[config.mk]
export PLATFORM = ihp-sg13g2
export DESIGN_NAME = fft_input_reorder
export DESIGN_NICKNAME = d
export VERILOG_FILES = /design/src/rtl/fft_input_reorder.sv
export SDC_FILE = /design/constraint.sdc
export NUM_CORES = 2
export LEC_CHECK = 0
export ABC_CLOCK_PERIOD_IN_PS = 2400
export BUFFER_PORTS_ARGS = -buffer_cell sg13g2_buf_4
export CORE_MARGIN = 20
export CORE_UTILIZATION = 40
export DETAILED_ROUTE_END_ITERATION = 8
export PLACE_DENSITY_LB_ADDON = 0.25
export SETUP_SLACK_MARGIN = 0.5
export SYNTH_ARGS = -nofsm -noshare
export SYNTH_HDL_FRONTEND = slang
export SYNTH_SLANG_ARGS = --single-unit
[constraint.sdc]
create_clock -name clk -period 2.4 [get_ports clk]
set_input_delay 0.12 -clock clk [delete_from_list [all_inputs] [get_ports clk]]
set_output_delay 0.12 -clock clk [all_outputs]
set_load 0.03 [all_outputs]
[src/rtl/fft_input_reorder.sv]
// fft_input_reorder
//   Collects natural-order complex samples into one of two ping-pong banks and,
//   once a bank holds a full frame, streams it out as radix-2 butterfly operand
//   pairs in bit-reversed order: pair k carries A = x[bitrev(2k)] and
//   B = x[bitrev(2k)+N/2].
//
//   Each bank is split into a low half (addresses 0..N/2-1) and a high half
//   (N/2..N-1). bitrev(2k) always has its MSB clear, so A always lives in the
//   low half and B in the high half at the same offset, which is bitrev(k)
//   over LOG2N-1 bits. That gives one read per half per cycle.
//
// Ports
//   clk, rst_n                      clock, synchronous active-low reset
//   in_re, in_im, in_valid          natural-order input sample
//   in_ready                        sample accepted when in_valid && in_ready
//   out_a_re/im, out_b_re/im        butterfly operand pair
//   out_valid, out_ready            pair handshake
//   out_first, out_last, out_idx    pair 0 / pair N/2-1 markers, pair index k
module fft_input_reorder #(
  parameter int WIDTH = 16,
  parameter int N     = 64,
  localparam int LOG2N = $clog2(N)
) (
  input  logic                    clk,
  input  logic                    rst_n,
  input  logic signed [WIDTH-1:0] in_re,
  input  logic signed [WIDTH-1:0] in_im,
  input  logic                    in_valid,
  output logic                    in_ready,
  output logic signed [WIDTH-1:0] out_a_re,
  output logic signed [WIDTH-1:0] out_a_im,
  output logic signed [WIDTH-1:0] out_b_re,
  output logic signed [WIDTH-1:0] out_b_im,
  output logic                    out_valid,
  input  logic                    out_ready,
  output logic                    out_first,
  output logic                    out_last,
  output logic [LOG2N-2:0]        out_idx
);

  localparam int KW   = LOG2N - 1;
  localparam int HALF = N / 2;

  typedef enum logic {IDLE, RUN} rd_state_t;

  // Storage indexed by {bank, offset-within-half}.
  logic [2*WIDTH-1:0] mem_lo [N];
  logic [2*WIDTH-1:0] mem_hi [N];

  logic             wr_bank;
  logic [LOG2N-1:0] wr_addr;
  logic [1:0]       full;
  logic             rd_bank;
  logic [KW-1:0]    rd_k;
  rd_state_t        state;
  logic             out_bank;

  logic             accept;
  logic             wr_last;
  logic             load;
  logic             k_last;
  logic [1:0]       set_vec;
  logic [1:0]       clr_vec;
  logic [KW-1:0]    rd_off;
  logic [2*WIDTH-1:0] rd_lo;
  logic [2*WIDTH-1:0] rd_hi;

  function automatic logic [KW-1:0] bitrev_k(input logic [KW-1:0] k);
    logic [KW-1:0] r;
    for (int i = 0; i < KW; i++) r[i] = k[KW-1-i];
    return r;
  endfunction

  assign in_ready = rst_n && !full[wr_bank];
  assign accept   = in_valid && in_ready;
  assign wr_last  = (wr_addr == LOG2N'(N-1));
  assign load     = (state == RUN) && (!out_valid || out_ready);
  assign k_last   = (rd_k == KW'(HALF-1));
  assign rd_off   = bitrev_k(rd_k);
  assign rd_lo    = mem_lo[{rd_bank, rd_off}];
  assign rd_hi    = mem_hi[{rd_bank, rd_off}];

  always_comb begin
    set_vec = '0;
    clr_vec = '0;
    if (accept && wr_last) set_vec[wr_bank] = 1'b1;
    // A bank is released when its final pair leaves the output register.
    if (out_valid && out_ready && out_last) clr_vec[out_bank] = 1'b1;
  end

  // ---- write stage: sample into bank half selected by address MSB ----
  always_ff @(posedge clk) begin
    if (accept) begin
      if (!wr_addr[LOG2N-1]) mem_lo[{wr_bank, wr_addr[KW-1:0]}] <= {in_re, in_im};
      else                   mem_hi[{wr_bank, wr_addr[KW-1:0]}] <= {in_re, in_im};
    end
  end

  // ---- control and output register stage ----
  always_ff @(posedge clk) begin
    if (!rst_n) begin
      wr_bank   <= 1'b0;
      wr_addr   <= '0;
      full      <= '0;
      rd_bank   <= 1'b0;
      rd_k      <= '0;
      state     <= IDLE;
      out_bank  <= 1'b0;
      out_valid <= 1'b0;
      out_first <= 1'b0;
      out_last  <= 1'b0;
      out_idx   <= '0;
      out_a_re  <= '0;
      out_a_im  <= '0;
      out_b_re  <= '0;
      out_b_im  <= '0;
    end else begin
      full <= (full | set_vec) & ~clr_vec;

      if (accept) begin
        wr_addr <= wr_addr + LOG2N'(1);
        // Always flip; in_ready stays low until the new target bank frees up.
        if (wr_last) wr_bank <= ~wr_bank;
      end

      // Banks fill and drain in the same 0,1,0,1 order, so the reader only
      // ever needs to look at rd_bank (or its partner when finishing a frame).
      case (state)
        IDLE: if (full[rd_bank]) state <= RUN;
        RUN: begin
          if (load) begin
            if (k_last) begin
              rd_bank <= ~rd_bank;
              rd_k    <= '0;
              // Counting a bank that completes on this same edge avoids a bubble.
              if (!(full[~rd_bank] || set_vec[~rd_bank])) state <= IDLE;
            end else begin
              rd_k <= rd_k + KW'(1);
            end
          end
        end
        default: state <= IDLE;
      endcase

      if (load) begin
        out_valid <= 1'b1;
        out_first <= (rd_k == '0);
        out_last  <= k_last;
        out_idx   <= rd_k;
        out_bank  <= rd_bank;
        out_a_re  <= rd_lo[2*WIDTH-1:WIDTH];
        out_a_im  <= rd_lo[WIDTH-1:0];
        out_b_re  <= rd_hi[2*WIDTH-1:WIDTH];
        out_b_im  <= rd_hi[WIDTH-1:0];
      end else if (out_valid && out_ready) begin
        out_valid <= 1'b0;
        out_first <= 1'b0;
        out_last  <= 1'b0;
      end
    end
  end

endmodule

[ihp-sg13g2_excerpts/config.mk]
# Excerpt of ihp-sg13g2/config.mk
# The design's config.mk overrides what is set with ?=.
export DONT_USE_CELLS += \
sg13g2_lgcp_1 \
sg13g2_sighold \
sg13g2_slgcp_1 \
sg13g2_dfrbp_2
export IO_PLACER_V ?= Metal2
export IO_PLACER_H ?= Metal3
export CORE_MARGIN ?= 17.5
export PLACE_DENSITY ?= 0.65
export MIN_ROUTING_LAYER    ?= Metal2
export MAX_ROUTING_LAYER    ?= Metal5
[ihp-sg13g2_excerpts/tech.lef]
# Excerpt of ihp-sg13g2/lef/sg13g2_tech.lef
LAYER Metal2
  TYPE ROUTING ;
  DIRECTION VERTICAL ;
  PITCH 0.48 ;
  WIDTH 0.20 ;
END Metal2
LAYER Metal3
  TYPE ROUTING ;
  DIRECTION HORIZONTAL ;
  PITCH 0.42 ;
  WIDTH 0.20 ;
END Metal3
LAYER Metal4
  TYPE ROUTING ;
  DIRECTION VERTICAL ;
  PITCH 0.48 ;
  WIDTH 0.20 ;
END Metal4
LAYER Metal5
  TYPE ROUTING ;
  DIRECTION HORIZONTAL ;
  PITCH 0.42 ;
  WIDTH 0.20 ;
END Metal5
# Excerpt of ihp-sg13g2/lef/sg13g2_stdcell.lef
SITE CoreSite
  CLASS CORE ;
  SIZE 0.48 BY 3.78 ;
END CoreSite
[ihp-sg13g2_excerpts/setRC.tcl]
# Excerpt of ihp-sg13g2/setRC.tcl
# Resistance in kohm and capacitance in pF, per um of wire. Final timing uses extracted values instead.
set_layer_rc -layer Metal2 -resistance 2.53519E-03 -capacitance 1.69121E-04
set_layer_rc -layer Metal3 -resistance 1.54329E-03 -capacitance 1.82832E-04
set_layer_rc -layer Metal4 -resistance 6.31424E-04 -capacitance 1.66454E-04
set_layer_rc -layer Metal5 -resistance 6.84051E-04 -capacitance 8.57431E-05
set_wire_rc -signal -resistance 2.07259E-03 -capacitance 1.73072E-04
set_wire_rc -clock -resistance 2.48603E-03 -capacitance 1.44812E-04
[ihp-sg13g2_excerpts/cells.lib]
/* Excerpt of the cell library that the flow read, with its values unchanged. Cells: for some kinds
   of gate, the type with the most instances after synthesis. Some cells of the worst setup path
   after layout are included. Delay tables are given for some arcs of that path, cut to the rows and
   columns near its slews and loads. Of an arc's conditions, only those that set its delay on the
   path are kept. The other tables are samples, cut to their first index points. Everything else is
   left out. */
/* ihp-sg13g2/lib/sg13g2_stdcell_typ_1p20V_25C.lib */
library (sg13g2_stdcell_typ_1p20V_25C) {
  delay_model : table_lookup;
  capacitive_load_unit (1,pf);
  leakage_power_unit : "1pW";
  time_unit : "1ns";
  voltage_unit : "1V";
  nom_temperature : 25;
  nom_voltage : 1.2;
  operating_conditions (sg13g2_stdcell_typ_1p20V_25C) {
    process : 1;
    temperature : 25;
    voltage : 1.2;
  }
  lu_table_template (TIMING_DELAY_7x7ds1) {
    variable_1 : input_net_transition;
    variable_2 : total_output_net_capacitance;
  }
  power_lut_template (passive_POWER_7x1ds1) {
    variable_1 : input_transition_time;
  }
  cell (sg13g2_a22oi_1) {
    area : 10.8486;
    cell_leakage_power : 138.865;
    pin (Y) {
      direction : "output";
      function : "!((A1*A2)+(B1*B2))";
    }
    pin (A1) {
      direction : "input";
      capacitance : 0.00310361;
      rise_capacitance : 0.00308057;
      fall_capacitance : 0.00312665;
    }
    pin (A2) {
      direction : "input";
      capacitance : 0.00309569;
      rise_capacitance : 0.00314706;
      fall_capacitance : 0.00304433;
    }
    pin (B1) {
      direction : "input";
      capacitance : 0.00303787;
      rise_capacitance : 0.00317505;
      fall_capacitance : 0.0029007;
    }
    pin (B2) {
      direction : "input";
      capacitance : 0.00301539;
      rise_capacitance : 0.00307879;
      fall_capacitance : 0.002952;
    }
  }
  cell (sg13g2_buf_1) {
    area : 7.2576;
    cell_leakage_power : 110.317;
    pin (X) {
      direction : "output";
      function : "A";
    }
    pin (A) {
      direction : "input";
      capacitance : 0.00226339;
      rise_capacitance : 0.00229273;
      fall_capacitance : 0.00223405;
    }
  }
  cell (sg13g2_buf_4) {
    area : 14.5152;
    pin (X) {
      direction : "output";
      function : "A";
      timing () {
        related_pin : "A";
        timing_sense : positive_unate;
        timing_type : combinational;
        cell_fall (TIMING_DELAY_7x7ds1) {
          index_1 ("0.0966, 0.174");
          index_2 ("0.001, 0.0936");
          values ( \
            "0.0998451, 0.165055", \
            "0.124525, 0.191821" \
          );
        }
      }
    }
    pin (A) {
      direction : "input";
      capacitance : 0.00370215;
      rise_capacitance : 0.0038592;
      fall_capacitance : 0.00354511;
    }
  }
  cell (sg13g2_dfrbpq_1) {
    area : 48.9888;
    cell_leakage_power : 510.516;
    pin (Q) {
      direction : "output";
      function : "IQ";
    }
    pin (CLK) {
      direction : "input";
      capacitance : 0.00276968;
      rise_capacitance : 0.00296935;
      fall_capacitance : 0.00253673;
      internal_power () {
        rise_power (passive_POWER_7x1ds1) {
          index_1 ("0.0186, 0.0966");
          values ( \
            "0.0110468, 0.0106605" \
          );
        }
      }
    }
    pin (D) {
      direction : "input";
      capacitance : 0.00141962;
      rise_capacitance : 0.00140953;
      fall_capacitance : 0.00142972;
    }
    pin (RESET_B) {
      direction : "input";
      capacitance : 0.00508666;
      rise_capacitance : 0.00509659;
      fall_capacitance : 0.00507838;
    }
    ff (IQ,IQN) {
      clear : "RESET_B'";
      clocked_on : "CLK";
      next_state : "D";
    }
  }
  cell (sg13g2_dfrbpq_2) {
    area : 50.8032;
    pin (Q) {
      direction : "output";
      function : "IQ";
      timing () {
        related_pin : "CLK";
        timing_sense : non_unate;
        timing_type : rising_edge;
        cell_rise (TIMING_DELAY_7x7ds1) {
          index_1 ("0.0186, 0.0966");
          index_2 ("0.001, 0.0468, 0.078");
          values ( \
            "0.167479, 0.239245, 0.282804", \
            "0.205028, 0.276785, 0.320311" \
          );
        }
      }
    }
    pin (CLK) {
      direction : "input";
      capacitance : 0.00277906;
      rise_capacitance : 0.00297907;
      fall_capacitance : 0.00254571;
    }
    pin (D) {
      direction : "input";
      capacitance : 0.00142328;
      rise_capacitance : 0.00141333;
      fall_capacitance : 0.00143324;
    }
    pin (RESET_B) {
      direction : "input";
      capacitance : 0.00513072;
      rise_capacitance : 0.00514108;
      fall_capacitance : 0.00512209;
    }
    ff (IQ,IQN) {
      clear : "RESET_B'";
      clocked_on : "CLK";
      next_state : "D";
    }
  }
  cell (sg13g2_mux2_1) {
    area : 18.144;
    cell_leakage_power : 246.339;
    pin (X) {
      direction : "output";
      function : "(!S*A0)+(S*A1)";
      timing () {
        related_pin : "S";
        timing_sense : negative_unate;
        timing_type : combinational;
        when : "(A0 * !A1)";
        cell_fall (TIMING_DELAY_7x7ds1) {
          index_1 ("0.0966, 0.174, 0.3294");
          index_2 ("0.001, 0.0234, 0.039");
          values ( \
            "0.171992, 0.237997, 0.274246", \
            "0.193266, 0.259153, 0.295551", \
            "0.223782, 0.289763, 0.326061" \
          );
        }
      }
    }
    pin (A0) {
      direction : "input";
      capacitance : 0.00278055;
      rise_capacitance : 0.00282301;
      fall_capacitance : 0.00273808;
    }
    pin (A1) {
      direction : "input";
      capacitance : 0.00288461;
      rise_capacitance : 0.0029269;
      fall_capacitance : 0.00284232;
    }
    pin (S) {
      direction : "input";
      capacitance : 0.00505031;
      rise_capacitance : 0.00509659;
      fall_capacitance : 0.00500403;
    }
  }
  cell (sg13g2_nand2_1) {
    area : 7.2576;
    cell_leakage_power : 81.2456;
    pin (Y) {
      direction : "output";
      function : "!(A*B)";
    }
    pin (A) {
      direction : "input";
      capacitance : 0.00288593;
      rise_capacitance : 0.00292764;
      fall_capacitance : 0.00284422;
    }
    pin (B) {
      direction : "input";
      capacitance : 0.00297812;
      rise_capacitance : 0.00309603;
      fall_capacitance : 0.0028602;
    }
  }
  cell (sg13g2_nand4_1) {
    area : 10.8864;
    pin (Y) {
      direction : "output";
      function : "!(A*B*C*D)";
      timing () {
        related_pin : "D";
        timing_sense : negative_unate;
        timing_type : combinational;
        cell_fall (TIMING_DELAY_7x7ds1) {
          index_1 ("0.0186, 0.0966, 0.174");
          index_2 ("0.001, 0.0234, 0.039");
          values ( \
            "0.0829563, 0.26089, 0.383439", \
            "0.108794, 0.289985, 0.412895", \
            "0.1265, 0.313436, 0.436884" \
          );
        }
      }
    }
    pin (A) {
      direction : "input";
      capacitance : 0.00287103;
      rise_capacitance : 0.00290247;
      fall_capacitance : 0.00283958;
    }
    pin (B) {
      direction : "input";
      capacitance : 0.00301034;
      rise_capacitance : 0.00310698;
      fall_capacitance : 0.00291369;
    }
    pin (C) {
      direction : "input";
      capacitance : 0.00302907;
      rise_capacitance : 0.00313842;
      fall_capacitance : 0.00291972;
    }
    pin (D) {
      direction : "input";
      capacitance : 0.00299934;
      rise_capacitance : 0.00312127;
      fall_capacitance : 0.00287742;
    }
  }
  cell (sg13g2_nor2_2) {
    area : 10.8864;
    pin (Y) {
      direction : "output";
      function : "!(A+B)";
      timing () {
        related_pin : "A";
        timing_sense : negative_unate;
        timing_type : combinational;
        cell_rise (TIMING_DELAY_7x7ds1) {
          index_1 ("0.0186, 0.0966, 0.174");
          index_2 ("0.001, 0.0234");
          values ( \
            "0.0393946, 0.106203", \
            "0.0627281, 0.136898", \
            "0.0745904, 0.16073" \
          );
        }
      }
    }
    pin (A) {
      direction : "input";
      capacitance : 0.00580332;
      rise_capacitance : 0.0057576;
      fall_capacitance : 0.00584904;
    }
    pin (B) {
      direction : "input";
      capacitance : 0.00560432;
      rise_capacitance : 0.00575112;
      fall_capacitance : 0.00545751;
    }
  }
  cell (sg13g2_nor4_2) {
    area : 21.7728;
    pin (Y) {
      direction : "output";
      function : "!(A+B+C+D)";
      timing () {
        related_pin : "D";
        timing_sense : negative_unate;
        timing_type : combinational;
        cell_rise (TIMING_DELAY_7x7ds1) {
          index_1 ("0.0186, 0.0966");
          index_2 ("0.001, 0.0468");
          values ( \
            "0.0622659, 0.339914", \
            "0.0865372, 0.365531" \
          );
        }
      }
    }
    pin (A) {
      direction : "input";
      capacitance : 0.00575888;
      rise_capacitance : 0.00569235;
      fall_capacitance : 0.0058254;
    }
    pin (B) {
      direction : "input";
      capacitance : 0.00571716;
      rise_capacitance : 0.00569981;
      fall_capacitance : 0.0057345;
    }
    pin (C) {
      direction : "input";
      capacitance : 0.00567206;
      rise_capacitance : 0.00570015;
      fall_capacitance : 0.00564397;
    }
    pin (D) {
      direction : "input";
      capacitance : 0.00553397;
      rise_capacitance : 0.00571868;
      fall_capacitance : 0.00534926;
    }
  }
}
### Cells and area after synthesis, for the excerpt's cell types

Instances and area
* mux2_1: number 4920, area of all instances 89268.5 um^2
* dfrbpq_1: number 4185, area of all instances 205018.1 um^2
* buf_1: number 582, area of all instances 4223.9 um^2
* a22oi_1: number 383, area of all instances 4155.0 um^2
* buf_4: number 349, area of all instances 5065.8 um^2
* nand2_1: number 211, area of all instances 1531.4 um^2
* nor2_2: number 48, area of all instances 522.5 um^2
* nand4_1: number 11, area of all instances 119.8 um^2
* nor4_2: number 4, area of all instances 87.1 um^2
* types not in the excerpt (26): number 2391, area of all instances 48381.0 um^2
* all cells: number 13084, area of all instances 358373.1 um^2

### Slew, load and delay along the final worst setup path

With extracted wires. A load is pins plus wire; the timer also models wire resistance, so a delay can differ from the table's value at that load.

* path type: register to register
* clock arrival at the launching flip-flop: 0.5752 ns

Arcs
* dfrbpq_2: pins CLK to Q, edge in and out rise to rise, wire delay to the input 0.0000 ns, input transition 0.0244 ns, fanout 4, load capacitance 0.0247 pF, cell delay 0.2072 ns
* mux2_2: pins S to X, edge in and out rise to fall, wire delay to the input 0.0004 ns, input transition 0.0616 ns, fanout 6, load capacitance 0.0378 pF, cell delay 0.2409 ns
* nor4_2: pins D to Y, edge in and out fall to rise, wire delay to the input 0.0006 ns, input transition 0.0933 ns, fanout 1, load capacitance 0.0034 pF, cell delay 0.1002 ns
* buf_2: pins A to X, edge in and out rise to rise, wire delay to the input 0.0000 ns, input transition 0.1008 ns, fanout 5, load capacitance 0.0259 pF, cell delay 0.1332 ns
* nand4_1: pins D to Y, edge in and out rise to fall, wire delay to the input 0.0006 ns, input transition 0.0640 ns, fanout 1, load capacitance 0.0108 pF, cell delay 0.1767 ns
* buf_4: pins A to X, edge in and out fall to fall, wire delay to the input 0.0002 ns, input transition 0.1538 ns, fanout 8, load capacitance 0.0735 pF, cell delay 0.1687 ns
* nor2_2: pins A to Y, edge in and out fall to rise, wire delay to the input 0.0026 ns, input transition 0.0736 ns, fanout 3, load capacitance 0.0227 pF, cell delay 0.1256 ns
* buf_8: pins A to X, edge in and out rise to rise, wire delay to the input 0.0001 ns, input transition 0.1104 ns, fanout 7, load capacitance 0.1214 pF, cell delay 0.1428 ns
* buf_1: pins A to X, edge in and out rise to rise, wire delay to the input 0.0023 ns, input transition 0.0745 ns, fanout 3, load capacitance 0.0554 pF, cell delay 0.2274 ns
* mux2_1: pins S to X, edge in and out rise to fall, wire delay to the input 0.0034 ns, input transition 0.2304 ns, fanout 1, load capacitance 0.0059 pF, cell delay 0.2186 ns

* data arrival time: 2.3268 ns
* required time: 2.8589 ns
* setup slack: 0.5321 ns

==> run_results.csv <==
group,metric,value,unit
setup_path,crit_type,"flip-flop to flip-flop",
sta,timing.max_slew.rel_slack,78.7,%
final_layout,drive_above_1_share,12.0,%
sta,fanout_violations,5,
synth,netlist_top_cells_area,"sg13g2_dfrbpq_1 57%, sg13g2_mux2_1 25%, sg13g2_mux4_1 6.2%, sg13g2_buf_16 1.5%, sg13g2_buf_4 1.4%",
setup_path,worst_ep_required_time,2.86,ns
cts,clock_tree_from_tritoncts,"built",
cts,max_root_sink_buffers,5,
pwr,ir_drop,0.00842,V
cts,cts-buffers-inserted,721,
pwr,switching_power,0.0251,W
run,number_of_max_cap_violations,0,
sta,setup_total_negative_slack,0,ns
setup_path,r2r_setup_slack,0.53,ns
floorplan,pin_count,109,
sta,highest_achievable_clock_rate,535,MHz
routing,ant_nets,0,
sta,share_of_the_cycle_needed_by_the_critical_path_after_routing,77.8,%
setup_path,endpoint_arrival_time_on_the_critical_path,2.33,ns
cts,h_tree_lvls,7,
routing,vias_per_cell,6.36,
sta,setup_repair_after_global_routing_missed_its_margin,"true",
sta,finalWorstPathRequiredPeriod,1.87,ns
pwr,clockPowerShare,40.4,%
routing,routed_wirelength,929,mm
setup_path,critPathCaptureType,"flip-flop",
setup_path,critical_path_peak_fanout,8,
sta,slew_violations,0,
status,run_status,"finished, violations left",
sta,report.final.setup_viol,0,
place,globalplace.congestion,0.494,
routing,dr_total_vias,121220,
synth,synthMostInstantiatedCell,"sg13g2_mux2_1",
pwr,power.combinational.fraction,1.9,%
synth,synth_top_cells_by_count,"4920 x sg13g2_mux2_1, 4185 x sg13g2_dfrbpq_1, 587 x sg13g2_mux4_1, 582 x sg13g2_buf_1, 383 x sg13g2_a22oi_1",
synth,post-synth-top-area-cell,"sg13g2_dfrbpq_1",
routing,routed_wire_length_per_instance,48.7,µm
status,violations,"fanout limit",
hold_path,hold-path-endpoint,"mem_lo[49][9]",
synth,ys_seq_area_share,57.2,%
hold_path,hold-path-cell-count,3,
floorplan,coreArea,890000,µm²
cts,cts_root_buf,"sg13g2_buf_16",
final_layout,syn_to_final_growth,20.0,%
sta,holdWs,0.252,ns
synth,synth.ff_latch_count,4185,
sta,report.final.hold_viol_count,0,
floorplan,starting_density_of_the_core,40.2,%
final_layout,fin_nets,19077,
synth,synth-main-ff-cell,"sg13g2_dfrbpq_1",
hold_path,hold_start,"in_im[9]",
pwr,power-per-cell-area,387,nW/µm²
routing,route.metal4.wl,28.9,mm
setup_path,timing.critical_path.from_type,"flip-flop",
global_routing,grt_pass1_wl,1260,mm
pwr,p_leak,31900,nW
sta,timing_worst_slew_pin_value,0.534,ns
synth,syn-cell-area,358000,µm²
setup_path,worstReg2RegStart,"wr_bank",
synth,post_synth.cell_area_avg,27.4,µm²
sta,fin_skew,0.0237,ns
cts,clock_latency,0.59,ns
pwr,sequential_group_share_of_total_power,57.7,%
synth,number_of_warnings_issued_by_yosys,1,
floorplan,fp.dieH,987,µm
global_routing,grt_antenna_before_repair,32,
synth,synth.top_cell.area_share,57.2,%
pwr,switching_portion_of_total_power,15.1,%
hold_path,min_path_type,"input pin to flip-flop",
global_routing,grt_start_max_net_pins,17,
cts,clock-sinks,4185,
synth,post_synth_num_cell_types,35,
synth,syn_inst,13084,
floorplan,die_area,973000,µm²
floorplan,fp.dieW,987,µm
pwr,power.internal,0.141,W
setup_path,rr_worst_depth,9,
global_routing,grt_pass1_vias,127817,
global_routing,grtUsageTotal,11.9,%
global_routing,overflow,0,
setup_path,crit-reg2reg-capture,"mem_hi[46][3]",
routing,detailedRoute.firstIterationViolations,7319,
routing,dr.pass1.iters,7,
routing,route.metal3.wl,454,mm
place,post-dp-hpwl,704,mm
floorplan,tapcell.inserted,0,
cts,cts.clk_slew.worst_paths,0.02,ns
routing,metal2_length,445,mm
floorplan,std_cell_rows,249,
place,io_buffer_count,108,
routing,detail_route.drc_violations,0,
-- routing by layer --
metal	GRT usage [%]	up-vias	share of wire, %
Metal1	-	59975	-
Metal2	26.0	58601	48
Metal3	21.3	2540	49
Metal4	0.492	104	3.1
Metal5	0.0269	-	0.15
-- power groups by stage --
| stage | clock, W | combinational, W | sequential (W) |
|---|---|---|---|
| final | 0.0672 | 0.00319 | 0.0959 |
| after global routing | 0.0697 | 0.00352 | 0.0959 |
| after CTS | 0.0671 | 0.00305 | 0.0959 |
| after detailed placement | 0 | 0.00296 | 0.0967 |
| after global placement | 0 | 0.00296 | 0.0966 |
| after floorplan | 0 | 0.00206 | 0.0965 |
-- how the worst max path moves through the flow --
| stage | startpoint | to | slack (ns) | cells past startpoint |
|---|---|---|---|---|
| floorplan | wr_bank | mem_hi[39][10] | 0.87 | 11 |
| global placement | rd_k[2] | out_a_re[10] | 0.13 | 8 |
| detailed placement | rd_k[2] | out_b_im[3] | 0.12 | 8 |
| CTS | rd_k[2] | out_a_re[10] | 0.44 | 8 |
| global route | rd_k[2] | out_b_re[11] | 0.45 | 9 |
| finish | wr_bank | mem_hi[46][3] | 0.53 | 9 |
-- cells by family after synthesis --
group | synth area share (%)
other cells | 0.00203
flops | 57.2
simple gates | 2.69
buf+inv | 6.17
compound gates | 2.73
mux | 31.2
xor+xnor | 0.0527
-- metrics by stage --
stage / std cells / power, W / utilization, % / worst slack (ns) / area (µm²)
after CTS: 18994 / 0.166 / 48.0 / 0.445 / 427000
final: 19061 / 0.166 / 48.3 / 0.532 / 430000
after global routing: 19055 / 0.169 / 48.3 / 0.447 / 430000
after detailed placement: 18149 / 0.0996 / 43.8 / 0.121 / 390000
after floorplan: 17268 / 0.0986 / - / 0.869 / 389000
after global placement: 18149 / 0.0996 / 43.8 / 0.127 / 390000
-- worst max-delay path, stage by stage, from the launching register on --
cell             delay (ns)
sg13g2_dfrbpq_2        0.21
sg13g2_mux2_2          0.24
sg13g2_nor4_2          0.10
sg13g2_buf_2           0.13
sg13g2_nand4_1         0.18
sg13g2_buf_4           0.17
sg13g2_nor2_2          0.13
sg13g2_buf_8           0.14
sg13g2_buf_1           0.23
sg13g2_mux2_1          0.22
-- layout by cell type, fill, tap and decap left out, types with 81 or more instances in the layout --
| master | instances |
|---|---|
| sg13g2_buf_8 | 301 |
| sg13g2_buf_4 | 500 |
| sg13g2_and2_1 | 95 |
| sg13g2_tiehi | 4185 |
| sg13g2_dfrbpq_1 | 4180 |
| sg13g2_a22oi_1 | 383 |
| sg13g2_and4_1 | 143 |
| sg13g2_buf_1 | 1178 |
| sg13g2_buf_2 | 555 |
| sg13g2_buf_16 | 755 |
| sg13g2_a221oi_1 | 280 |
| sg13g2_nand3_1 | 131 |
| sg13g2_mux4_1 | 587 |
| sg13g2_a21oi_1 | 81 |
| sg13g2_nand2b_1 | 105 |
| sg13g2_nand2_1 | 201 |
| sg13g2_mux2_1 | 4919 |
-- flip-flops by register name, indices dropped and copies added, names as in the netlist --
register	cells
full	2
mem_hi	2048
mem_lo	2048
out_a_im	16
out_a_re	16
out_b_im	16
out_b_re	16
out_bank	1
out_first	1
out_idx	5
out_last	1
out_valid	1
rd_bank	1
rd_k	5
state	1
wr_addr	6
wr_bank	1
-- layout make-up --
type | instances | area (µm²)
Multi-Input combinational cell | 7329 | 132000
Tie cell | 4185 | 30400
Clock buffer | 735 | 33300
Antenna cell | 7 | 38.1
Sequential cell | 4185 | 205000
Timing Repair Buffer | 2606 | 29700
Inverter | 13 | 76.2
Fill cell | 47446 | 460000
Clock inverter | 1 | 5.44
-- repair_timing --
| action | 4_1_cts | 5_1_grt |
|---|---|---|
| setup buffers | 61 | 56 |
| gates resized for setup | 473 | 407 |
| endpoints found under the setup margin | 2927 | 2086 |
| hold buffers | 48 | 4 |
| pin swaps | 56 | 75 |
| endpoints found under the hold margin | 2137 | 5 |
Power figures use the tool's default switching activity.
